==> src/rtl/instr_fetch_queue.sv <==
// Instruction fetch unit with an in-order fetch queue feeding the dispatcher.
// Sequential PC generation, fixed 1-cycle imem latency, FWFT head, flush on redirect.
module instr_fetch_queue #(
    parameter int unsigned DEPTH    = 16,
    parameter logic [31:0] RESET_PC = 32'h0
) (
    input  logic        clk,
    input  logic        rst,
    output logic        imem_rd_en,
    output logic [31:0] imem_addr,
    input  logic [31:0] imem_rdata,
    input  logic        dispatch_ren,
    input  logic        dispatch_jump_branch,
    input  logic [31:0] dispatch_jmp_branch_addr,
    output logic [31:0] ifetch_pc_plus_four,
    output logic [31:0] ifetch_instruction,
    output logic        ifetch_empty_flag,
    output logic        ifq_full
);

    localparam int unsigned PTR_W = $clog2(DEPTH);
    localparam int unsigned CNT_W = PTR_W + 1;
    localparam logic [CNT_W-1:0] DEPTH_C = CNT_W'(DEPTH);

    typedef struct packed {
        logic [31:0] pc_plus_four;
        logic [31:0] instruction;
    } ifq_entry_t;

    ifq_entry_t       mem [DEPTH];
    ifq_entry_t       head;
    logic [31:0]      fetch_pc;
    logic [31:0]      inflight_pc;
    logic             inflight_v;
    logic [PTR_W-1:0] wr_ptr;
    logic [PTR_W-1:0] rd_ptr;
    logic [CNT_W-1:0] count;
    logic [CNT_W-1:0] credit;
    logic             flush;
    logic             issue;
    logic             push;
    logic             pop;

    // Credit counts the outstanding read so a returning word always has a slot;
    // a same-cycle pop is deliberately not credited.
    assign flush  = dispatch_jump_branch;
    assign credit = count + CNT_W'(inflight_v);
    assign issue  = ~rst & ~flush & (credit < DEPTH_C);
    assign push   = inflight_v & ~flush;
    assign pop    = dispatch_ren & ~ifetch_empty_flag & ~flush;

    assign imem_rd_en = issue;
    assign imem_addr  = fetch_pc;

    // Fetch PC and the one outstanding imem read
    always_ff @(posedge clk or posedge rst) begin
        if (rst) begin
            fetch_pc    <= RESET_PC;
            inflight_pc <= '0;
            inflight_v  <= 1'b0;
        end else if (flush) begin
            fetch_pc    <= dispatch_jmp_branch_addr;
            inflight_v  <= 1'b0;
        end else if (issue) begin
            inflight_pc <= fetch_pc;
            inflight_v  <= 1'b1;
            fetch_pc    <= fetch_pc + 32'd4;
        end else begin
            inflight_v  <= 1'b0;
        end
    end

    // Queue pointers and occupancy; flush resets them to the empty state
    always_ff @(posedge clk or posedge rst) begin
        if (rst) begin
            wr_ptr <= '0;
            rd_ptr <= '0;
            count  <= '0;
        end else if (flush) begin
            wr_ptr <= '0;
            rd_ptr <= '0;
            count  <= '0;
        end else begin
            if (push) begin
                wr_ptr <= wr_ptr + PTR_W'(1);
            end
            if (pop) begin
                rd_ptr <= rd_ptr + PTR_W'(1);
            end
            count <= count + CNT_W'(push) - CNT_W'(pop);
        end
    end

    // Storage needs no reset: head outputs are masked while count is zero
    always_ff @(posedge clk) begin
        if (push) begin
            mem[wr_ptr] <= '{pc_plus_four: inflight_pc + 32'd4, instruction: imem_rdata};
        end
    end

    assign head                = mem[rd_ptr];
    assign ifetch_empty_flag   = (count == '0);
    assign ifq_full            = (count == DEPTH_C);
    assign ifetch_pc_plus_four = ifetch_empty_flag ? 32'h0 : head.pc_plus_four;
    assign ifetch_instruction  = ifetch_empty_flag ? 32'h0 : head.instruction;

    push_into_full: assert property (@(posedge clk) disable iff (rst) !(push && ifq_full));

endmodule

==> config.mk <==
export PLATFORM = ihp-sg13g2
export DESIGN_NAME = instr_fetch_queue
export DESIGN_NICKNAME = d
export VERILOG_FILES = /design/src/rtl/instr_fetch_queue.sv
export SDC_FILE = /design/constraint.sdc
export NUM_CORES = 1
export LEC_CHECK = 0
export BUFFER_PORTS_ARGS = -buffer_cell sg13g2_buf_4
export CAP_MARGIN = 10
export CELL_PAD_IN_SITES_DETAIL_PLACEMENT = 1
export CELL_PAD_IN_SITES_GLOBAL_PLACEMENT = 2
export CORE_MARGIN = 30
export CORE_UTILIZATION = 42
export DETAILED_ROUTE_END_ITERATION = 16
export GPL_TIMING_DRIVEN = 0
export MAX_ROUTING_LAYER = Metal4
export PLACE_DENSITY_LB_ADDON = 0.1
export SYNTH_ARGS = -nofsm -noshare
export SYNTH_HDL_FRONTEND = slang
export SYNTH_SLANG_ARGS = --single-unit
==> constraint.sdc <==
create_clock -name clk -period 2.3 [get_ports clk]
set_input_delay 0.23 -clock clk [delete_from_list [all_inputs] [get_ports clk]]
set_output_delay 0.23 -clock clk [all_outputs]
set_load 0.01 [all_outputs]
==> metrics.csv, run 1 <==
stage,metric,value,unit
routing,first_iter_violations,1638,
synth,yosysTopAreaCell,dfrbpq_1,
global_route,grt_usage,15.1,%
worst_setup_path,cp-end-kind,register,
worst_setup_path,critPathLaunchType,register,
die,design.core.area,0.221,mm2
timing,period_minus_slack,2160,ps
die,die_area,0.284,mm2
place,port_buffers,133,
routing,wl_metal2,132000,um
power_and_ir_drop,finalPower,58.2,mW
synth,synthMuxAreaShare,24.1,%
clock_tree,cts.sinks,1102,
global_route,grt_pass1_wl,342000,um
timing,hold_viol,0,
synth,ys_top_cells_by_count,"dfrbpq_1, mux2_1, nand2_1",
worst_setup_path,worstReg2RegStart,inflight_pc[4]$_DFFE_PP0P_,
clock_tree,path_clk_slew,20,ps
clock_tree,clockRootBuffer,buf_16,
timing,hold_ws,108,ps
power_and_ir_drop,p_sw,11.5,mW
die,dieWidth,533,um
synth,syn_area,0.0938,mm2
power_and_ir_drop,seq_power_share,47.8,%
power_and_ir_drop,p_clk_share,32.2,%
power_and_ir_drop,switching_share,19.8,%
place,pre_cts_ws,-670,ps
worst_hold_path,holdCritPathClass,input pin to register,
clock_tree,clk_path_buf_depth,4,
power_and_ir_drop,p_int,46.6,mW
synth,synth-xor-area-share,0.866,%
run,drv_cap,0,
synth,ys_types,33,
routing,routed-wl-metal3,109000,um
worst_setup_path,critical_path_required,2580,ps
place,place_area,0.106,mm2
timing,min_period_over_period,93.8,%
synth,ys_ff_latch,1102,
synth,synth_comb_area_leader,multiplexers,
routing,via_per_inst,6.12,
synth,synth_compound_gate_area_share,5.29,%
synth,synth.avg_cell_area,24.1,um2
synth,synthFlopType,dfrbpq_1,
timing,worst_slack,142,ps
synth,synth_most_common_cell,dfrbpq_1,
clock_tree,insertion_delay,420,ps
synth,ys.warnings.count,1,
power_and_ir_drop,p_comb_share,19.9,%
timing,rsz0062_at_grt,true,
power_and_ir_drop,p_leak,6950,nW
timing,slew_headroom,79.1,%
timing,slew_violations,0,
die,nWellTaps,0,
worst_setup_path,path_class,register to register,
clock_tree,cts_tree,done,
outcome,status,finished with violations,
routing,drc_errors,0,
clock_tree,cts_buffers,187,
place,place.gp.congestion,0.592,
cells_and_area,drive_gt1_share,13.6,%
worst_setup_path,crit_fanout,8,
synth,ys_seq_area_share,57.5,%
die,die_y,533,um
routing,num_vias,34535,
global_route,grt_max_degree,17,
routing,drtPass1Iterations,5,
cells_and_area,layout.cells.non_filler,5639,
timing,setup_viol,0,
place,dpl.hpwl,190000,um
cells_and_area,stdcell_area,0.117,mm2
die,initial_core_util,42.4,%
power_and_ir_drop,power_density,498,mW/mm2
die,io_pins,167,
timing,drv_fanout,1,
worst_hold_path,min-delay-start,imem_rdata[3],
outcome,violations,fanout limit,
cells_and_area,final_util,52.7,%
place,place_inst,5378,
timing,fin_skew,14.7,ps
routing,ant_nets,0,
timing,timing.fmax,463,MHz
cells_and_area,nNetsFinal,5697,
timing,timing.setup.tns,0,ps
global_route,antenna_found_initial,2,
timing,tightest_slew,524,ps
worst_setup_path,worst_ep_arrival_time,2440,ps
die,rows,124,
worst_setup_path,rrSetupSlack,140,ps
synth,yosys.area_share.simple,6.77,%
synth,yosysTopAreaCellShare,57.5,%
global_route,grt-ovfl-total,0,
routing,wirelength,245000,um
routing,wl_metal4,3820,um
clock_tree,htree_levels,5,
cells_and_area,area_growth,24.4,%
global_route,grt_pass1_vias,37868,
synth,netlist_instances,3895,
routing,wl_per_cell,43.4,um
power_and_ir_drop,irDropWorstVdd,25.6,mV
synth,synthTopCellsByArea,"dfrbpq_1, mux4_1, mux2_1",
worst_setup_path,crit_start,inflight_pc[4]$_DFFE_PP0P_,
layout make-up:
class | count | area (um2)
Fill cell | 13046 | 105000
Sequential cell | 1102 | 54000
Multi-Input combinational cell | 2276 | 34800
Clock buffer | 197 | 8940
Tie cell | 1024 | 7430
Timing Repair Buffer | 523 | 6150
Buffer | 493 | 5320
Inverter | 22 | 122
Clock inverter | 1 | 7.26
Antenna cell | 1 | 5.44
layer usage:
metal / share of wire (%) / global-route usage [%] / vias to the layer above
Metal5: 0 / - / -
Metal4: 1.6 / 0.252 / 0
Metal3: 45 / 17.9 / 356
Metal2: 54 / 26.6 / 16659
Metal1: - / - / 17520
logic make-up after synthesis:
kind of cell,count (synthesis)
XOR/XNOR,56
buffers and inverters,516
other,1
AND/OR/NAND/NOR,780
flip-flops,1102
multiplexers,896
AO/OA/AOI/OAI,544
worst max-delay path: stages, from the launching register on:
cell and delay, ps:
dfrbpq_1 180, buf_8 80, nand4_1 110, buf_4 130, or4_1 250, buf_4 110, buf_4 110, nor4_2 140
xnor2_1 450, buf_8 200, buf_8 80, buf_2 120, a21oi_1 70
path summary, 6_finish.rpt:
check / end / cells after the start
setup / recovery: mem[13][62]$_DFFE_PP_ / 12
hold reg to reg: mem[4][61]$_DFFE_PP_ / 2
min in group asynchronous: wr_ptr[3]$_DFFE_PP0P_ / 2
setup reg to reg: mem[13][62]$_DFFE_PP_ / 12
max in group asynchronous: count[1]$_DFF_PP0_ / 5
hold / removal: mem[5][3]$_DFFE_PP_ / 2
power groups by stage:
stage / combinational, mW / clock (mW) / sequential (mW)
after CTS: 11.5 / 18.8 / 27.8
after floorplan: 7.36 / 0 / 27.9
after global routing: 12.4 / 19.5 / 27.9
after global placement: 10.6 / 0 / 28.0
final: 11.6 / 18.8 / 27.8
after detailed placement: 11.1 / 0 / 28.0
state kept, by name, indices dropped and copies added, names as in the netlist:
name and cells:
inflight_v 1, count 5, inflight_pc 32, rd_ptr 4, imem_addr 32, mem 1024, wr_ptr 4
layout by cell type (no fill, tap or decap), drive strengths merged, types with 4 or more instances in the layout:
| cell type | netlist | layout |
|---|---|---|
| xnor2 | 36 | 36 |
| nor3 | 22 | 22 |
| buf | 494 | 1161 |
| or4 | 6 | 6 |
| xor2 | 20 | 20 |
| mux4 | 320 | 320 |
| nor2b | 11 | 11 |
| a22oi | 9 | 9 |
| nand2 | 357 | 357 |
| and4 | 7 | 7 |
| dlygate4sd3 | 0 | 52 |
| inv | 22 | 23 |
| a21oi | 202 | 202 |
| nand4 | 16 | 16 |
| nor4 | 15 | 15 |
| o21ai | 331 | 331 |
| tiehi | 1 | 1024 |
| or2 | 4 | 4 |
| nand3 | 42 | 42 |
| and2 | 78 | 78 |
| nand2b | 6 | 6 |
| dfrbpq | 1102 | 1102 |
| and3 | 9 | 9 |
| nor2 | 204 | 204 |
| mux2 | 576 | 576 |
repair_timing:
action,in CTS,in global routing
pin swaps,3,5
endpoints found under the setup margin,157,212
resized for setup,195,73
hold buffers,52,0
hold endpoints to repair,128,0
setup buffers,4,8
Power figures use the tool's default switching activity.
==> inputs of run 2 (changes only) <==
--- a/config.mk
+++ b/config.mk
@@ -15,6 +15,7 @@
 export GPL_TIMING_DRIVEN = 0
 export MAX_ROUTING_LAYER = Metal4
 export PLACE_DENSITY_LB_ADDON = 0.1
+export REMOVE_ABC_BUFFERS = 1
 export SYNTH_ARGS = -nofsm -noshare
 export SYNTH_HDL_FRONTEND = slang
 export SYNTH_SLANG_ARGS = --single-unit
==> metrics.csv, run 2 (same netlist as run 1, synthesis figures left out) <==
stage,metric,value,unit
cells_and_area,drive_gt1_share,11.0,%
power_and_ir_drop,finalPower,57.0,mW
clock_tree,clk_path_buf_depth,4,
global_route,grt_usage,13.5,%
worst_setup_path,rrSetupSlack,130,ps
cells_and_area,area_growth,21.0,%
power_and_ir_drop,p_leak,7110,nW
timing,fin_skew,12.1,ps
routing,ant_nets,0,
timing,timing.fmax,461,MHz
routing,wl_per_cell,40.5,um
outcome,violations,fanout limit,
cells_and_area,mostFrequentLayoutCells,"dfrbpq_1, tiehi, mux2_1, buf_1, nand2_1",
global_route,antenna_found_initial,3,
routing,drc_errors,0,
timing,slew_headroom,77.7,%
worst_setup_path,crit_fanout,8,
clock_tree,htree_levels,5,
clock_tree,cts_buffers,187,
worst_setup_path,cp-end-kind,register,
place,pre_cts_ws,-1010,ps
cells_and_area,regMostFlops,mem,
timing,hold_viol,0,
timing,setup_viol,0,
cells_and_area,layout_commonest_cell,dfrbpq_1,
outcome,status,finished with violations,
timing,drv_fanout,1,
die,nWellTaps,0,
timing,min_period_over_period,94.3,%
routing,via_per_inst,6.12,
power_and_ir_drop,irDropWorstVdd,13.7,mV
die,io_pins,167,
worst_hold_path,min_path_cells,3,
place,place.gp.congestion,0.624,
global_route,grt-ovfl-total,0,
clock_tree,insertion_delay,420,ps
cells_and_area,largest_reg_flops,1024,
die,die_y,533,um
die,rows,124,
routing,wl_metal2,112000,um
worst_setup_path,worstReg2RegStart,inflight_v$_DFF_PP0_,
cells_and_area,fillers,13102,
clock_tree,clockRootBuffer,buf_16,
worst_setup_path,critical_path_required,2590,ps
timing,tightest_slew,558,ps
timing,slew_violations,0,
routing,routed-wl-metal3,105000,um
power_and_ir_drop,power_density,502,mW/mm2
global_route,grt_max_degree,17,
timing,worst_slack,131,ps
place,port_buffers,166,
run,drv_cap,0,
worst_setup_path,worst_ep_arrival_time,2460,ps
routing,wirelength,219000,um
die,design.core.area,0.221,mm2
worst_hold_path,min_to,mem[12][24]$_DFFE_PP_,
routing,wl_metal4,2420,um
worst_setup_path,r2r_end,mem[3][9]$_DFFE_PP_,
timing,period_minus_slack,2170,ps
worst_setup_path,critPathLaunchType,register,
cells_and_area,final_util,51.3,%
cells_and_area,nNetsFinal,5454,
worst_hold_path,min-delay-start,imem_rdata[24],
die,initial_core_util,42.4,%
place,dpl.hpwl,163000,um
worst_setup_path,path_class,register to register,
routing,first_iter_violations,1320,
routing,num_vias,33074,
worst_hold_path,holdCritPathClass,input pin to register,
clock_tree,cts.sinks,1102,
die,dieWidth,533,um
routing,drtPass1Iterations,5,
global_route,grt_pass1_vias,36443,
worst_setup_path,reg2reg_depth,7,
clock_tree,cts_tree,done,
clock_tree,path_clk_slew,20,ps
die,die_area,0.284,mm2
global_route,grt_pass1_wl,311000,um
## run 2: cell types whose count changed in the layout (fill, tap and decap cells not counted), moves of 5 or more
cell | previous run | this run
buf_1 | 414 | 366
buf_4 | 239 | 213
buf_2 | 224 | 124
and2_1 | 77 | 72
and2_2 | 1 | 6
buf_8 | 84 | 24
dlygate4sd3_1 | 52 | 45
## run 2: critical path, cell delays in order, from the launching register on
cell	delay, ps
dfrbpq_1	220
buf_2	170
nand3_1	170
nor2_2	210
and2_1	450
buf_2	330
buf_2	270
mux2_1	210
## run 2: layout make-up
| cell class | instances | area (um2) | share of cell area (%) |
|---|---|---|---|
| tie | 1024 | 7430 | 6.55 |
| sequential | 1102 | 54000 | 47.5 |
| multi-input combinational | 2276 | 34800 | 30.7 |
| antenna | 5 | 27.2 | 0.0240 |
| clock buffer | 197 | 8940 | 7.87 |
| clock inverter | 1 | 7.26 | 0.00639 |
| inverter | 22 | 120 | 0.105 |
| timing repair buffer | 773 | 8220 | 7.24 |
## run 2: metal layers
layer	vias up	global-route usage, %	part of all wire (%)
Metal5	-	-	0
Metal4	0	0.0601	1.1
Metal3	301	17.2	48
Metal2	15760	22.5	51
Metal1	17013	-	-
## run 2: per-stage QoR
| step | cell area [um2] | TNS [ps] | hold slack, ps | std cells |
|---|---|---|---|---|
| after floorplan | 96300 | -563910 | 262 | 4424 |
| after global placement | 98700 | -2750710 | 271 | 4590 |
| after detailed placement | 103000 | -393940 | 276 | 5139 |
| after CTS | 113000 | 0 | 49.8 | 5385 |
| after global routing | 114000 | -61.7 | 62.9 | 5399 |
| final | 114000 | 0 | 161 | 5400 |
## run 2: how the worst max path moves through the flow
stage,from,endpoint,slack [ps],cells after the start
after floorplan,rd_ptr[0]$_DFFE_PP0P_,ifetch_instruction[0],-6680,3
after global placement,rd_ptr[0]$_DFFE_PP0P_,ifetch_pc_plus_four[6],-11010,4
after detailed placement,dispatch_jump_branch,mem[8][63]$_DFFE_PP_,-1010,13
after CTS,rd_ptr[0]$_DFFE_PP0P_,ifetch_pc_plus_four[13],0.8,7
after global routing,inflight_v$_DFF_PP0_,mem[9][47]$_DFFE_PP_,-10,8
final,inflight_v$_DFF_PP0_,mem[3][9]$_DFFE_PP_,130,7
## run 2: what timing repair did
action                     CTS  global route
setup buffers                8            16
setup endpoints to repair  686           408
pin swaps                    3             6
gates resized for setup    212            77
hold buffers                45             0
hold endpoints to repair    45             0
## run 2: where the power goes
group	switching [mW]	internal (mW)	total, mW
Sequential	0.492	27.5	28.0
Clock	6.20	12.5	18.7
Combinational	4.25	6.15	10.4
